`src/rtl/warp_issue_scheduler.sv`:
```
// Per-warp instruction buffering with round-robin issue of one eligible warp per cycle.
// Latency: an instruction accepted in cycle N can issue in cycle N+1; up to 1 issue per cycle.
// Backpressure: in_ready drops when the target warp FIFO is full; an offer held by !issue_ready stays locked.
//
// Ports:
//   clk, rst_n               clock, asynchronous active-low reset
//   flush                    synchronous clear of FIFOs, warp states, round-robin pointer
//   warp_enable, sync_release per-warp issue enable / release pulse for warps parked by SYNC
//   in_*                     decoded instruction write side (valid/ready)
//   issue_*                  selected instruction offered to the datapath (valid/ready)
//   warp_waiting             per-warp WAIT state
// Optional: define WIS_PERF_CNT_EN to add perf_issue_cnt / perf_stall_cnt outputs.
module warp_issue_scheduler #(
  parameter int          NUM_WARPS   = 4,
  parameter int          BUF_DEPTH   = 2,
  parameter logic [3:0]  SYNC_OPCODE = 4'hF,
  localparam int         WW          = $clog2(NUM_WARPS),
  localparam int         PW          = $clog2(BUF_DEPTH),
  localparam int         CW          = PW + 1
) (
  input  logic                 clk,
  input  logic                 rst_n,
  input  logic                 flush,
  input  logic [NUM_WARPS-1:0] warp_enable,
  input  logic [NUM_WARPS-1:0] sync_release,
  input  logic                 in_valid,
  output logic                 in_ready,
  input  logic [WW-1:0]        in_warp_id,
  input  logic [3:0]           in_opcode,
  input  logic [3:0]           in_target_reg,
  input  logic [3:0]           in_address_reg,
  input  logic [3:0]           in_imm_short,
  input  logic [1:0]           in_array_id,
  output logic                 issue_valid,
  input  logic                 issue_ready,
  output logic [WW-1:0]        issue_warp_id,
  output logic [3:0]           issue_opcode,
  output logic [3:0]           issue_target_reg,
  output logic [3:0]           issue_address_reg,
  output logic [3:0]           issue_imm_short,
  output logic [1:0]           issue_array_id,
`ifdef WIS_PERF_CNT_EN
  output logic [31:0]          perf_issue_cnt,
  output logic [31:0]          perf_stall_cnt,
`endif
  output logic [NUM_WARPS-1:0] warp_waiting
);

  typedef struct packed {
    logic [3:0] opcode;
    logic [3:0] target_reg;
    logic [3:0] address_reg;
    logic [3:0] imm_short;
    logic [1:0] array_id;
  } instr_t;

  instr_t               mem    [NUM_WARPS][BUF_DEPTH];
  logic [PW-1:0]        wr_ptr [NUM_WARPS];
  logic [PW-1:0]        rd_ptr [NUM_WARPS];
  logic [CW-1:0]        count  [NUM_WARPS];
  logic [WW-1:0]        rr_ptr;
  logic                 locked;
  logic [WW-1:0]        locked_warp;

  logic [NUM_WARPS-1:0] eligible;
  logic [NUM_WARPS-1:0] push_vec;
  logic [NUM_WARPS-1:0] pop_vec;
  logic                 any_eligible;
  logic [WW-1:0]        rr_sel;
  logic [WW-1:0]        sel;
  logic                 push;
  logic                 pop;
  instr_t               in_instr;
  instr_t               head;

  assign in_instr = '{opcode: in_opcode, target_reg: in_target_reg,
                      address_reg: in_address_reg, imm_short: in_imm_short,
                      array_id: in_array_id};

  // Full check uses the registered count only: a same-cycle pop never frees a slot.
  // rst_n gates in_ready so nothing is accepted while reset is held.
  assign in_ready = rst_n && !flush && (count[in_warp_id] != CW'(BUF_DEPTH));
  assign push     = in_valid && in_ready;

  always_comb begin
    any_eligible = 1'b0;
    rr_sel       = '0;
    for (int w = 0; w < NUM_WARPS; w++) begin
      eligible[w] = (count[w] != '0) && warp_enable[w] && !warp_waiting[w];
    end
    // Rotating search from rr_ptr; index arithmetic wraps because NUM_WARPS is a power of 2.
    for (int i = 0; i < NUM_WARPS; i++) begin
      if (!any_eligible && eligible[rr_ptr + WW'(i)]) begin
        any_eligible = 1'b1;
        rr_sel       = rr_ptr + WW'(i);
      end
    end
  end

  // A stalled offer keeps its warp even if enables change or a higher-priority warp appears.
  assign sel         = locked ? locked_warp : rr_sel;
  assign issue_valid = locked || any_eligible;
  assign pop         = issue_valid && issue_ready;
  assign head        = mem[sel][rd_ptr[sel]];

  always_comb begin
    for (int w = 0; w < NUM_WARPS; w++) begin
      push_vec[w] = push && (in_warp_id == WW'(w));
      pop_vec[w]  = pop && (sel == WW'(w));
    end
  end

  assign issue_warp_id     = issue_valid ? sel : '0;
  assign issue_opcode      = issue_valid ? head.opcode : '0;
  assign issue_target_reg  = issue_valid ? head.target_reg : '0;
  assign issue_address_reg = issue_valid ? head.address_reg : '0;
  assign issue_imm_short   = issue_valid ? head.imm_short : '0;
  assign issue_array_id    = issue_valid ? head.array_id : '0;

  // Storage needs no reset: occupancy is tracked by count.
  always_ff @(posedge clk) begin
    if (push) mem[in_warp_id][wr_ptr[in_warp_id]] <= in_instr;
  end

  always_ff @(posedge clk or negedge rst_n) begin
    if (!rst_n) begin
      for (int w = 0; w < NUM_WARPS; w++) begin
        wr_ptr[w] <= '0;
        rd_ptr[w] <= '0;
        count[w]  <= '0;
      end
      warp_waiting <= '0;
      rr_ptr       <= '0;
      locked       <= 1'b0;
      locked_warp  <= '0;
`ifdef WIS_PERF_CNT_EN
      perf_issue_cnt <= '0;
      perf_stall_cnt <= '0;
`endif
    end else if (flush) begin
      for (int w = 0; w < NUM_WARPS; w++) begin
        wr_ptr[w] <= '0;
        rd_ptr[w] <= '0;
        count[w]  <= '0;
      end
      warp_waiting <= '0;
      rr_ptr       <= '0;
      locked       <= 1'b0;
      locked_warp  <= '0;
`ifdef WIS_PERF_CNT_EN
      perf_issue_cnt <= '0;
      perf_stall_cnt <= '0;
`endif
    end else begin
      for (int w = 0; w < NUM_WARPS; w++) begin
        if (push_vec[w]) wr_ptr[w] <= wr_ptr[w] + PW'(1);
        if (pop_vec[w])  rd_ptr[w] <= rd_ptr[w] + PW'(1);
        count[w] <= count[w] + CW'(push_vec[w]) - CW'(pop_vec[w]);
        // A release coinciding with the SYNC issue cancels the park.
        if (pop_vec[w] && head.opcode == SYNC_OPCODE && !sync_release[w])
          warp_waiting[w] <= 1'b1;
        else if (sync_release[w])
          warp_waiting[w] <= 1'b0;
      end
      if (pop) begin
        rr_ptr <= sel + WW'(1);
        locked <= 1'b0;
      end else if (issue_valid) begin
        locked      <= 1'b1;
        locked_warp <= sel;
      end
`ifdef WIS_PERF_CNT_EN
      if (pop)                         perf_issue_cnt <= perf_issue_cnt + 32'd1;
      if (issue_valid && !issue_ready) perf_stall_cnt <= perf_stall_cnt + 32'd1;
`endif
    end
  end

endmodule

```
`config.mk`:
```
export PLATFORM = ihp-sg13g2
export DESIGN_NAME = warp_issue_scheduler
export DESIGN_NICKNAME = d
export VERILOG_FILES = /design/src/rtl/warp_issue_scheduler.sv
export SDC_FILE = /design/constraint.sdc
export NUM_CORES = 1
export LEC_CHECK = 0
export ABC_AREA = 0
export BUFFER_PORTS_ARGS = -buffer_cell sg13g2_buf_4
export CORE_UTILIZATION = 50
export CTS_BUF_LIST = sg13g2_buf_4 sg13g2_buf_8
export DETAILED_ROUTE_END_ITERATION = 8
export PLACE_DENSITY = 0.82
export REMOVE_ABC_BUFFERS = 1
export SLEW_MARGIN = 10
export SYNTH_ARGS = -nofsm -noshare
export SYNTH_HDL_FRONTEND = slang
export SYNTH_SLANG_ARGS = --single-unit
```
`constraint.sdc`:
```
create_clock -name clk -period 2.8 [get_ports clk]
set_clock_uncertainty 0.15 [all_clocks]
set_input_delay 0.56 -clock clk [delete_from_list [all_inputs] [get_ports clk]]
set_output_delay 0.56 -clock clk [all_outputs]
set_load 0.01 [all_outputs]
```
### Word-level counts from Yosys, hierarchy flattened

Memories as Yosys holds them, arrays and structs flattened.
Index checks and enable logic that the tools add are counted.

* $add $sub $neg: 20
* order comparisons: 9
* equal/unequal tests: 9
* mux-type cells: 67
* bitwise logic cells: 4
* reductions and logical operators: 67

Operators with widths (number)
* $mux 18: 4
* $mux 36: 1
* $logic_and 1x1->1: 32
* $mux 1: 32
* $mux 2: 14
* $mux 4: 7
* $reduce_bool 2->1: 14
* $demux 18 s1: 1
* $reduce_bool 3->1: 5
* $bmux 1 s2: 6
* $logic_not 1->1: 12
* $lt 2x3->1 const B: 4
* $add 1x1->1 const B: 8
* $add 2x1->2: 4
* $eq 2x2->1 const B: 4
* $mux 8: 1
* $sub 2x1->2: 4
* $ge 3x3->1 const B: 2
* $not 2->3: 2
* $add 2x1->2 const B: 2
* $add 2x2->2 const B: 2
* $bmux 2 s2: 1
* $eq 2x1->1 const B: 2
* $eq 4x4->1 const B: 1
* other kinds (7): 11

* flip-flop bits (word level): 25
* memory bits (writable): 144
* output and inout port bits: 26
* memories kept: 1

Memory list
* mem: words 4, width 36, read ports 1, clocked after memory_dff 0, write ports 1, line 57 `instr_t mem [NUM_WARPS][BUF_DEPTH];`

### Depth between registers and ports, before layout

Gate-level depths: netlist of run 1.

* word-level depth: 29
* mapped depth: 13

### Worst setup path after synthesis of run 1

No wires, ideal clock.

* kind: input to output
* start point: in warp_enable[0]
* end point: out issue_array_id[0]
* arrival time: 1.904 ns
* data required time: 2.090 ns
* setup slack: 0.186 ns
* stages on the path: 11
* path buffers: 3
* cells stage by stage: nor2b_2 nand3_1 a221oi_1 nor2_2 nor2b_2 buf_8 buf_4 buf_4 mux4_1 nand2b_1 a21oi_1

* word-level cells in the longest chain between the ends: 24
* elaborated cells between the ends (all ways): 36
* classes of those cells: mux (24); bitwise (2); reduce/logical (9); memory (1)

Ends and longest elaborated chain
* start, declared: line 24 `input logic [NUM_WARPS-1:0] warp_enable,`
* $logic_and 1x1->1 * (2 in a row): line 89 `eligible[w] = (count[w] != '0) && warp_enable[w] && !warp_waiting[w];`
* $bmux 1 s2: line 93 `if (!any_eligible && eligible[rr_ptr + WW'(i)]) begin`
* $mux 1 (not written as such): line 93
* $mux 1: line 93
* $logic_not 1->1: line 93
* $logic_and 1x1->1: line 93
* $mux 1: line 93
* $logic_not 1->1: line 93
* (+4 left out)
* $mux 2: line 93
* $mux 2: line 101 `assign sel = locked ? locked_warp : rr_sel;`
* $not 2->3 (not written as such): line 104 `assign head = mem[sel][rd_ptr[sel]];`
* $bmux 1 s2: line 104
* $mux 1 (not written as such) (2 in a row): line 104
* $not 1->2 (not written as such): line 104
* $mux 18 (not written as such) (3 in a row): line 104
* $mux 2 *: line 118 `assign issue_array_id = issue_valid ? head.array_id : '0;`
* end, declared: line 41 `output logic [1:0] issue_array_id,`

Every way passes the cells marked *; elsewhere a longest branch is shown, timed or not. The select of a mux whose other input is x is not followed.

### Final worst setup path of run 1

* start point: in warp_enable[0]
* end point: out issue_target_reg[2]

* word-level cells in the longest chain between the ends: 24
* elaborated cells between the ends (all ways): 36
* classes of those cells: mux (24); bitwise (2); reduce/logical (9); memory (1)

Ends and longest elaborated chain
* $logic_and 1x1->1 * (2 in a row): line 89
* $bmux 1 s2: line 93
* $mux 1 (not written as such): line 93
* $mux 1: line 93
* $logic_not 1->1: line 93
* $logic_and 1x1->1: line 93
* $mux 1: line 93
* $logic_not 1->1: line 93
* (+4 left out)
* $mux 2: line 93
* $mux 2: line 101
* $not 2->3 (not written as such): line 104
* $bmux 1 s2: line 104
* $mux 1 (not written as such) (2 in a row): line 104
* $not 1->2 (not written as such): line 104
* $mux 18 (not written as such) (3 in a row): line 104
* $mux 4 *: line 115 `assign issue_target_reg = issue_valid ? head.target_reg : '0;`
* end, declared: line 38 `output logic [3:0] issue_target_reg,`

Marked as above.

==> results of run 1 <==
state kept, by name, indices dropped and copies added (netlist names):
signal / cells
locked: 1
rd_ptr: 4
wr_ptr: 4
mem: 144
warp_waiting: 4
rr_ptr: 2
locked_warp: 2
count: 8
worst min-delay path by stage:
stage	from	to	slack, ps	cells past startpoint
after floorplan	wr_ptr[1]	wr_ptr[1]	130	2
after global placement	warp_waiting[2]	warp_waiting[2]	130	2
after detailed placement	warp_waiting[2]	warp_waiting[2]	140	2
after CTS	warp_waiting[2]	warp_waiting[2]	150	2
after global routing	mem[2][5]	mem[2][5]	180	1
final	warp_waiting[2]	warp_waiting[2]	150	2
power by group through the flow:
stage | clock, mW | combinational, mW | sequential [mW]
4_1_cts | 2.02 | 0.717 | 3.77
2_1_floorplan | 0 | 0.484 | 3.76
6_report | 2.00 | 0.746 | 3.77
3_3_place_gp | 0 | 0.680 | 3.79
5_1_grt | 2.13 | 0.809 | 3.79
3_5_place_dp | 0 | 0.696 | 3.80
layer usage:
layer   global-route usage [%]  vias up  wire [microns]
Metal3                   13.23       67           11730
Metal2                   19.28     2518           14230
Metal5                       0        -              41
Metal1                       -     2940               -
Metal4                  0.1501        3             502
final cells by class:
class                      count  area (sq um)  share of cell area (%)
clock buffer                  49          1156                   6.133
tie                          144          1045                   5.545
multi-input combinational    427          6340                   33.64
timing repair buffer         136          1882                   9.984
inverter                      12         96.16                  0.5103
clock inverter                 9         48.99                  0.2599
sequential                   169          8279                   43.93
cell usage in the layout (no fill, tap or decap), drive strengths merged, types with 9 or more instances in the layout:
cell and instances:
buf 185, dfrbpq 169, mux2 157, tiehi 144, nor2 36, nand2 33
mux4 30, a21oi 23, inv 21, nor2b 20, nand2b 19, o21ai 14
nor3 14, nand3 12, xnor2 12, nand4 11, or3 10, and2 9
critical path, delay by kind of cell:
kind	cells	cell delay, ps
simple gates	5	460
buf+inv	6	470
compound gates	2	310
mux	2	300
cell families (layout without fill, tap and decap cells):
kind of cell	after synthesis	after routing	share of synthesized area (%)
flip-flops	169	169	54.24
multiplexers	187	187	26.16
buffers and inverters	74	206	4.576
XOR/XNOR	15	15	1.426
AO/OA/AOI/OAI	49	49	3.208
other	1	144	0.04755
AND/OR/NAND/NOR	176	176	10.34
cells in the mapped netlist:
library cell	n
inv_2	1
nor3_2	2
tiehi	1
inv_1	10
a221oi_1	3
buf_8	1
dfrbpq_1	169
o21ai_1	14
buf_2	22
or2_2	1
xnor2_1	12
nor3_1	12
mux2_1	156
and3_1	1
a22oi_1	5
nor2_1	34
a21o_1	4
mux2_2	1
mux4_1	30
buf_4	8
a21oi_2	1
and2_1	9
or3_1	10
buf_16	1
nand3b_1	2
nand4_1	11
a21oi_1	22
nor2_2	2
nand3_1	12
or2_1	7
nand2b_1	19
buf_1	30
or4_1	1
nor2b_2	3
nand2_1	33
inv_16	1
nor2b_1	17
xor2_1	3
what timing repair did:
item                       in CTS  in global routing
setup buffers                   3                  2
resized for setup              10                 22
pin swaps                       9                 12
hold buffers                    0                  0
setup endpoints to repair      15                 18
cloned                          0                  0
hold endpoints to repair        0                  0
per-stage QoR:
| stage | setup slack, ps | hold slack [ps] | TNS (ps) | instances |
|---|---|---|---|---|
| final | -11.45 | 150.4 | -21.98 | 946 |
| after CTS | -2.787 | 151.0 | -3.957 | 944 |
| after global placement | -20.86 | 132.7 | -59.65 | 883 |
| after detailed placement | -70.59 | 142.3 | -328.8 | 883 |
| after floorplan | -1847 | 126.5 | -56680 | 752 |
| after global routing | -82.07 | 175.8 | -948.3 | 946 |
==> run_results.csv, run 1 <==
group,metric,value,unit
sta,timing.final.crit_share,100.4,%
yosys,ys_top_cells_by_area,"dfrbpq_1, mux2_1, mux4_1, nor2_1, nand2_1",
global_routing,grt_max_degree,17,
pwr,clkPwrFrac,30.7,%
placement,placedInstanceArea,17380,sq um
worst_setup_path,reg2reg_to,"warp_waiting[1]",
sta,finalSetupViolations,2,
pwr,switching_share,17.19,%
layout,diodes,0,
routing,drt_first_pass_iters,4,
sta,setup_ws,-11.45,ps
yosys,syn-cell-area,15260,sq um
clock_network,cts_max_level,5,
yosys,synth_top_area_cell,"dfrbpq_1",
worst_setup_path,r2r_slack,550,ps
worst_setup_path,crit_path_start,"warp_enable[0]",
layout,fillCellCount,1373,
floorplan,num_rows,45,
yosys,synth_cell_types,38,
worst_setup_path,ff2ff_path_depth,16,
outcome,violations,"max-fanout violations, negative setup slack",
worst_setup_path,cp_slowest_cell,"a221oi_1",
layout,fin_area,18850,sq um
floorplan,die_height,209.7,microns
outcome,status,"complete, but fails checks",
yosys,synth_top_area_share,54.24,%
min_path,hp-class,"reg -> reg",
global_routing,grt_pass1_wl,40970,microns
layout,nets,972,
floorplan,ios,59,
sta,final_hold_viol_count,0,
pwr,power_density,345.9,nW/um^2
worst_setup_path,critPathRequiredTime,2090,ps
routing,routed_wl,26510,microns
floorplan,initial_core_util,51.50,%
pwr,leakage,820.2,nW
routing,avgViaCountPerCell,5.844,
placement,io_buffer_count,58,
worst_setup_path,path_common_cell,"buf_8",
sta,tightestPinTransition,611.1,ps
worst_setup_path,critPathKind,"in -> out",
pwr,p_seq_share,57.8,%
pwr,finalPower,6.519,mW
global_routing,grt_usage,8.004,%
yosys,ys_ff_latch,169,
layout,drive_gt1_share,17.76,%
global_routing,grt_pass1_vias,5925,
sta,min_period,2811,ps
pwr,p_sw,1.121,mW
routing,drtIter0Drc,255,
floorplan,n_tap_cell,0,
sta,drv_fanout,1,
clock_network,tritoncts,"built",
floorplan,die_area,43980,sq um
layout,synthToLayoutAreaGrowth,23.46,%
worst_setup_path,crit_end,"issue_target_reg[2]",
routing,routed-via-count,5528,
routing,drtAntennaViolNets,0,
floorplan,fp.dieW,209.7,microns
clock_network,cts.clk_slew.worst_paths,30,ps
sta,clock.fmax,355.7,MHz
worst_setup_path,critPathMaxStageDelay,210,ps
pwr,worst_ir_drop_vdd,4.707,mV
clock_network,numClockSinks,169,
yosys,yosys_warnings,1,
worst_setup_path,path_cells,"buf_4, nor2b_2, nand3_1, a221oi_1, nor2_2, nor2b_2, buf_8, inv_16, mux2_2, mux2_2, buf_8, buf_16, nand2b_1, a21oi_2, buf_8",
routing,wl_per_cell,28.02,microns
clock_network,clkLatencyLatePin,300,ps
routing,drt_drc_violations_left,0,
placement,hpwl,19630,microns
clock_network,cts_buffer_depth,3,
pwr,p_comb_share,11.4,%
flow_run,maxCapViolCount,0,
worst_setup_path,arrival,2100,ps
global_routing,antenna_found_initial,0,
clock_network,ctsRootBufferMaster,"buf_8",
worst_setup_path,crit_fanout,8,
pwr,p_int,5.397,mW
worst_setup_path,end_kind,"output pin",
yosys,synth.yosys.seq_area_share,54.24,%
sta,slew_headroom,75.63,%
global_routing,grt_overflow_total,0,
yosys,synth_cells,671,
floorplan,core_area,29640,sq um
placement,globalplace.congestion,0.4845,
yosys,avgSynthCellArea,22.75,sq um
sta,rsz0062_at_grt,"true",
worst_setup_path,cp-start-kind,"input port",
sta,slew_viol_final,0,
worst_setup_path,reg2reg_from,"count[4]",
layout,fin_util,63.59,%
clock_network,cts_inserted_buffers,49,
Note: power is estimated with default switching activity, not from simulation.
==> run 2, diff against run 1 <==
--- a/config.mk
+++ b/config.mk
@@ -7,10 +7,10 @@
 export LEC_CHECK = 0
 export ABC_AREA = 0
 export BUFFER_PORTS_ARGS = -buffer_cell sg13g2_buf_4
-export CORE_UTILIZATION = 50
+export CORE_UTILIZATION = 60
 export CTS_BUF_LIST = sg13g2_buf_4 sg13g2_buf_8
 export DETAILED_ROUTE_END_ITERATION = 8
-export PLACE_DENSITY = 0.82
+export PLACE_DENSITY = 0.94
 export REMOVE_ABC_BUFFERS = 1
 export SLEW_MARGIN = 10
 export SYNTH_ARGS = -nofsm -noshare
==> run_results.csv, run 2 (synthesis results as in run 1) <==
group,metric,value,unit
outcome,status,"complete, but fails checks",
outcome,violations,"max-fanout violations, negative setup slack",
clock_network,holdBufCountCts,0,
clock_network,cts_buffer_depth,3,
floorplan,num_rows,41,
floorplan,n_tap_cell,0,
layout,synthToLayoutAreaGrowth,24.50,%
placement,place_inst,893,
placement,hpwl,19870,microns
sta,setup_ws,-117.3,ps
routing,wl_metal2,16030,microns
flow_run,maxCapViolCount,0,
layout,mostFrequentLayoutCells,"dfrbpq_1, mux2_1, tiehi, buf_8, buf_1",
floorplan,die_area,37830,sq um
clock_network,clkLatencyLatePin,310,ps
global_routing,antenna_found_initial,0,
routing,routed-via-count,5843,
worst_setup_path,critPathRequiredTime,2090,ps
layout,largest_reg_flops,144,
clock_network,cts_max_level,5,
worst_setup_path,critPathKind,"in -> out",
placement,io_buffer_count,58,
floorplan,die_height,194.5,microns
layout,fin_area,19000,sq um
clock_network,numClockSinks,169,
clock_network,cts_inserted_buffers,49,
clock_network,tritoncts,"built",
sta,clock.fmax,342.8,MHz
routing,drtAntennaViolNets,0,
sta,finalSetupViolations,15,
sta,finalSetupTns,-881.6,ps
global_routing,grt_max_degree,17,
worst_setup_path,cp-start-kind,"input port",
routing,drtIter0Drc,382,
floorplan,initial_core_util,61.99,%
clock_network,cts.clk_slew.worst_paths,30,ps
routing,drt_first_pass_iters,4,
sta,slew_viol_final,0,
routing,wl_per_cell,30.19,microns
worst_setup_path,end_kind,"output pin",
layout,diodes,0,
sta,min_period,2917,ps
routing,wl_metal4,886,microns
pwr,finalPower,6.594,mW
min_path,hp-class,"reg -> reg",
routing,routed_wl,29110,microns
sta,hold_slack,154.6,ps
global_routing,grt_pass1_wl,44550,microns
global_routing,grt_overflow_total,0,
floorplan,fp.dieW,194.5,microns
pwr,worst_ir_drop_vdd,7.535,mV
worst_setup_path,arrival,2210,ps
placement,placedInstanceArea,17370,sq um
floorplan,core_area,24620,sq um
pwr,leakage,519.8,nW
sta,slew_headroom,84.18,%
layout,drive_gt1_share,17.95,%
worst_setup_path,crit_fanout,8,
floorplan,ios,59,
sta,tightestPinTransition,396.7,ps
layout,final_common_cell,"dfrbpq_1",
sta,rsz0062_at_grt,"true",
global_routing,grt_usage,10.23,%
layout,stdcell_count,964,
routing,routed-wl-metal3,12190,microns
routing,avgViaCountPerCell,6.061,
placement,globalplace.congestion,0.5122,
pwr,power_density,347.0,nW/um^2
sta,drv_fanout,1,
layout,nets,990,
layout,fin_util,77.18,%
routing,drt_drc_violations_left,0,
clock_network,ctsRootBufferMaster,"buf_8",
sta,final_hold_viol_count,0,
placement,dp_slack,-95.43,ps
global_routing,grt_pass1_vias,6172,
sta,timing.final.crit_share,104.2,%
-- run 2: power breakdown --
group,switching [mW],internal [mW],total (mW)
Clock,0.727,1.29,2.02
Sequential,0.122,3.66,3.79
Combinational,0.332,0.458,0.791
-- run 2: worst paths after layout --
kind / end / depth (start not counted) / startpoint / slack [ps]
min reg2reg: wr_ptr[3] / 2 / wr_ptr[3] / 150
min: wr_ptr[3] / 2 / wr_ptr[3] / 150
min in group asynchronous: wr_ptr[3] / 2 / rst_n / 520
max: issue_target_reg[1] / 14 / warp_enable[1] / -120
max reg2reg: count[3] / 14 / count[5] / 500
max in group asynchronous: rd_ptr[1] / 4 / rst_n / 1500
-- run 2: final cells by class --
type                       count  area (sq um)
multi-input combinational    427          6354
sequential                   169          8285
fill                         869          5619
clock inverter                 9         48.99
clock buffer                  49          1156
timing repair buffer         154          2018
tie                          144          1045
inverter                      12         97.98
-- run 2: what timing repair did --
item / CTS / global route
setup buffers: 8 / 8
resized for setup: 25 / 21
endpoints found under the setup margin: 18 / 18
pin swaps: 12 / 25
-- run 2: worst max-delay path, stage by stage --
cell and delay (ps):
buf_16 60, nor2b_2 80, buf_1 80, a22oi_1 100, o21ai_1 100, a21o_1 120, a221oi_1 240, buf_2 160
buf_4 160, buf_4 140, mux4_1 120, nand2b_1 100, a21oi_2 100, buf_8 100
-- run 2: per-layer routing --
metal   vias to the layer above  GRT usage (%)  share of wire (%)
Metal1                     2972              -                  -
Metal2                     2738          26.39                 55
Metal5                        -              0                  0
Metal3                      133          15.60                 42
Metal4                        0         0.1159                3.0
==> run 3, diff against run 2 <==
--- a/config.mk
+++ b/config.mk
@@ -11,6 +11,7 @@
 export CTS_BUF_LIST = sg13g2_buf_4 sg13g2_buf_8
 export DETAILED_ROUTE_END_ITERATION = 8
 export PLACE_DENSITY = 0.94
+export RECOVER_POWER = 25
 export REMOVE_ABC_BUFFERS = 1
 export SLEW_MARGIN = 10
 export SYNTH_ARGS = -nofsm -noshare
==> run_results.csv, run 3 (synthesis results as in run 1) <==
group,metric,value,unit
outcome,status,"complete, but fails checks",
outcome,violations,"max-fanout violations, negative setup slack",
floorplan,die_height,194.5,microns
worst_setup_path,arrival,2200,ps
layout,largest_reg_flops,144,
sta,min_period,2912,ps
pwr,leakage,519.1,nW
placement,hpwl,19870,microns
placement,globalplace.congestion,0.5122,
sta,rsz0062_at_grt,"true",
layout,diodes,0,
routing,routed-via-count,5840,
clock_network,cts.clk_slew.worst_paths,30,ps
worst_setup_path,crit_fanout,8,
sta,final_hold_viol_count,0,
floorplan,die_area,37830,sq um
floorplan,initial_core_util,61.99,%
worst_setup_path,cp-start-kind,"input port",
worst_setup_path,end_kind,"output pin",
layout,final_common_cell,"dfrbpq_1",
worst_setup_path,cp_slowest_cell,"a221oi_1",
sta,timing.final.crit_share,104.0,%
layout,drive_gt1_share,17.53,%
pwr,worst_ir_drop_vdd,7.524,mV
worst_setup_path,crit_family,"buffers and inverters",
routing,routed_wl,29110,microns
worst_setup_path,critPathMaxStageDelay,240,ps
flow_run,maxCapViolCount,0,
layout,mostFrequentLayoutCells,"dfrbpq_1, mux2_1, tiehi, buf_8, buf_1",
sta,clock.fmax,343.4,MHz
worst_setup_path,path_cells,"buf_16, nor2b_2, buf_1, a22oi_1, o21ai_1, a21o_1, a221oi_1, buf_2, buf_4, buf_4, mux4_1, nand2b_1, a21oi_2, buf_8",
floorplan,num_rows,41,
floorplan,core_area,24620,sq um
placement,place_inst,893,
routing,drtIter0Drc,379,
sta,drv_fanout,1,
layout,synthToLayoutAreaGrowth,24.50,%
floorplan,fp.dieW,194.5,microns
layout,stdcell_count,964,
clock_network,tritoncts,"built",
pwr,power_density,347.0,nW/um^2
routing,wl_per_cell,30.20,microns
routing,drt_first_pass_iters,4,
global_routing,grt_max_degree,17,
clock_network,clkLatencyLatePin,310,ps
clock_network,cts_buffer_depth,3,
global_routing,grt_overflow_total,0,
routing,drt_drc_violations_left,0,
global_routing,grt_pass1_vias,6172,
routing,avgViaCountPerCell,6.058,
layout,nets,990,
sta,slew_headroom,84.20,%
clock_network,numClockSinks,169,
floorplan,ios,59,
sta,slew_viol_final,0,
layout,fin_util,77.18,%
worst_setup_path,critPathRequiredTime,2090,ps
routing,drtAntennaViolNets,0,
layout,fillCellCount,869,
sta,tightestPinTransition,396.2,ps
placement,dp_slack,-95.43,ps
worst_setup_path,cp.buffers_inverters,6,
floorplan,n_tap_cell,0,
worst_setup_path,path_common_cell,"buf_4",
clock_network,cts_max_level,5,
clock_network,ctsRootBufferMaster,"buf_8",
min_path,hp-class,"reg -> reg",
sta,setup_ws,-111.7,ps
placement,io_buffer_count,58,
global_routing,antenna_found_initial,0,
global_routing,grt_pass1_wl,44550,microns
global_routing,grt_usage,10.23,%
worst_setup_path,critPathKind,"in -> out",
sta,finalSetupViolations,14,
clock_network,cts_inserted_buffers,49,
run 3: cell type report:
class | instances | area, sq um | share of cell area, %
clock buffer | 49 | 1156 | 6.082
clock inverter | 9 | 48.99 | 0.2578
inverter | 12 | 97.98 | 0.5156
multi-input combinational | 427 | 6354 | 33.44
sequential | 169 | 8285 | 43.59
tie | 144 | 1045 | 5.499
timing repair buffer | 154 | 2018 | 10.62
run 3: what timing repair did:
| item | in CTS | in global routing |
|---|---|---|
| resized for setup | 25 | 21 |
| setup buffers | 8 | 8 |
| hold buffers | 0 | 0 |
| endpoints found under the setup margin | 18 | 18 |
| pin swaps | 12 | 25 |
run 3: worst reg2reg max path, stage by stage, from the launching register on:
cell and delay [ps]:
dfrbpq_2 190, or2_2 140, buf_1 80, nand3_1 80, o21ai_1 70, a21o_1 120, a221oi_1 240, buf_2 160
buf_2 100, buf_1 90, buf_1 150, and3_1 240, mux2_1 200, xnor2_1 100, nor2_1 60
run 3: final timing paths:
check	start	end	slack, ps	depth (start not counted)
setup / recovery	warp_enable[1]	issue_target_reg[1]	-110	14
hold / removal	warp_waiting[2]	warp_waiting[2]	150	2
setup reg to reg	count[5]	count[3]	500	14
hold reg to reg	warp_waiting[2]	warp_waiting[2]	150	2
max in group asynchronous	rst_n	rd_ptr[1]	1370	4
min in group asynchronous	rst_n	wr_ptr[3]	640	2
run 3: power by group:
group	internal (mW)	switching, mW	total [mW]
registers	3.66	0.122	3.79
logic	0.458	0.333	0.791
clock network	1.29	0.728	2.02
total	5.41	1.18	6.60
run 3: layer usage:
layer	vias to the layer above	routed length, microns	track usage, %
Metal2	2728	16040	26.39
Metal5	-	2	0
Metal3	139	12180	15.60
Metal1	2971	-	-
Metal4	2	885	0.1159
run 3: through the flow:
| step | total power [mW] | hold WS, ps | area (sq um) | TNS (ps) |
|---|---|---|---|---|
| 3_5_place_dp | 4.507 | 148.3 | 17370 | -655.3 |
| 3_3_place_gp | 4.469 | 138.4 | 17370 | -182.8 |
| 4_1_cts | 6.553 | 155.9 | 18820 | -1.050 |
| 6_report | 6.595 | 154.1 | 19000 | -864.8 |
| 2_1_floorplan | 4.240 | 126.5 | 15700 | -56680 |
| 5_1_grt | 6.794 | 172.7 | 19000 | -2490 |
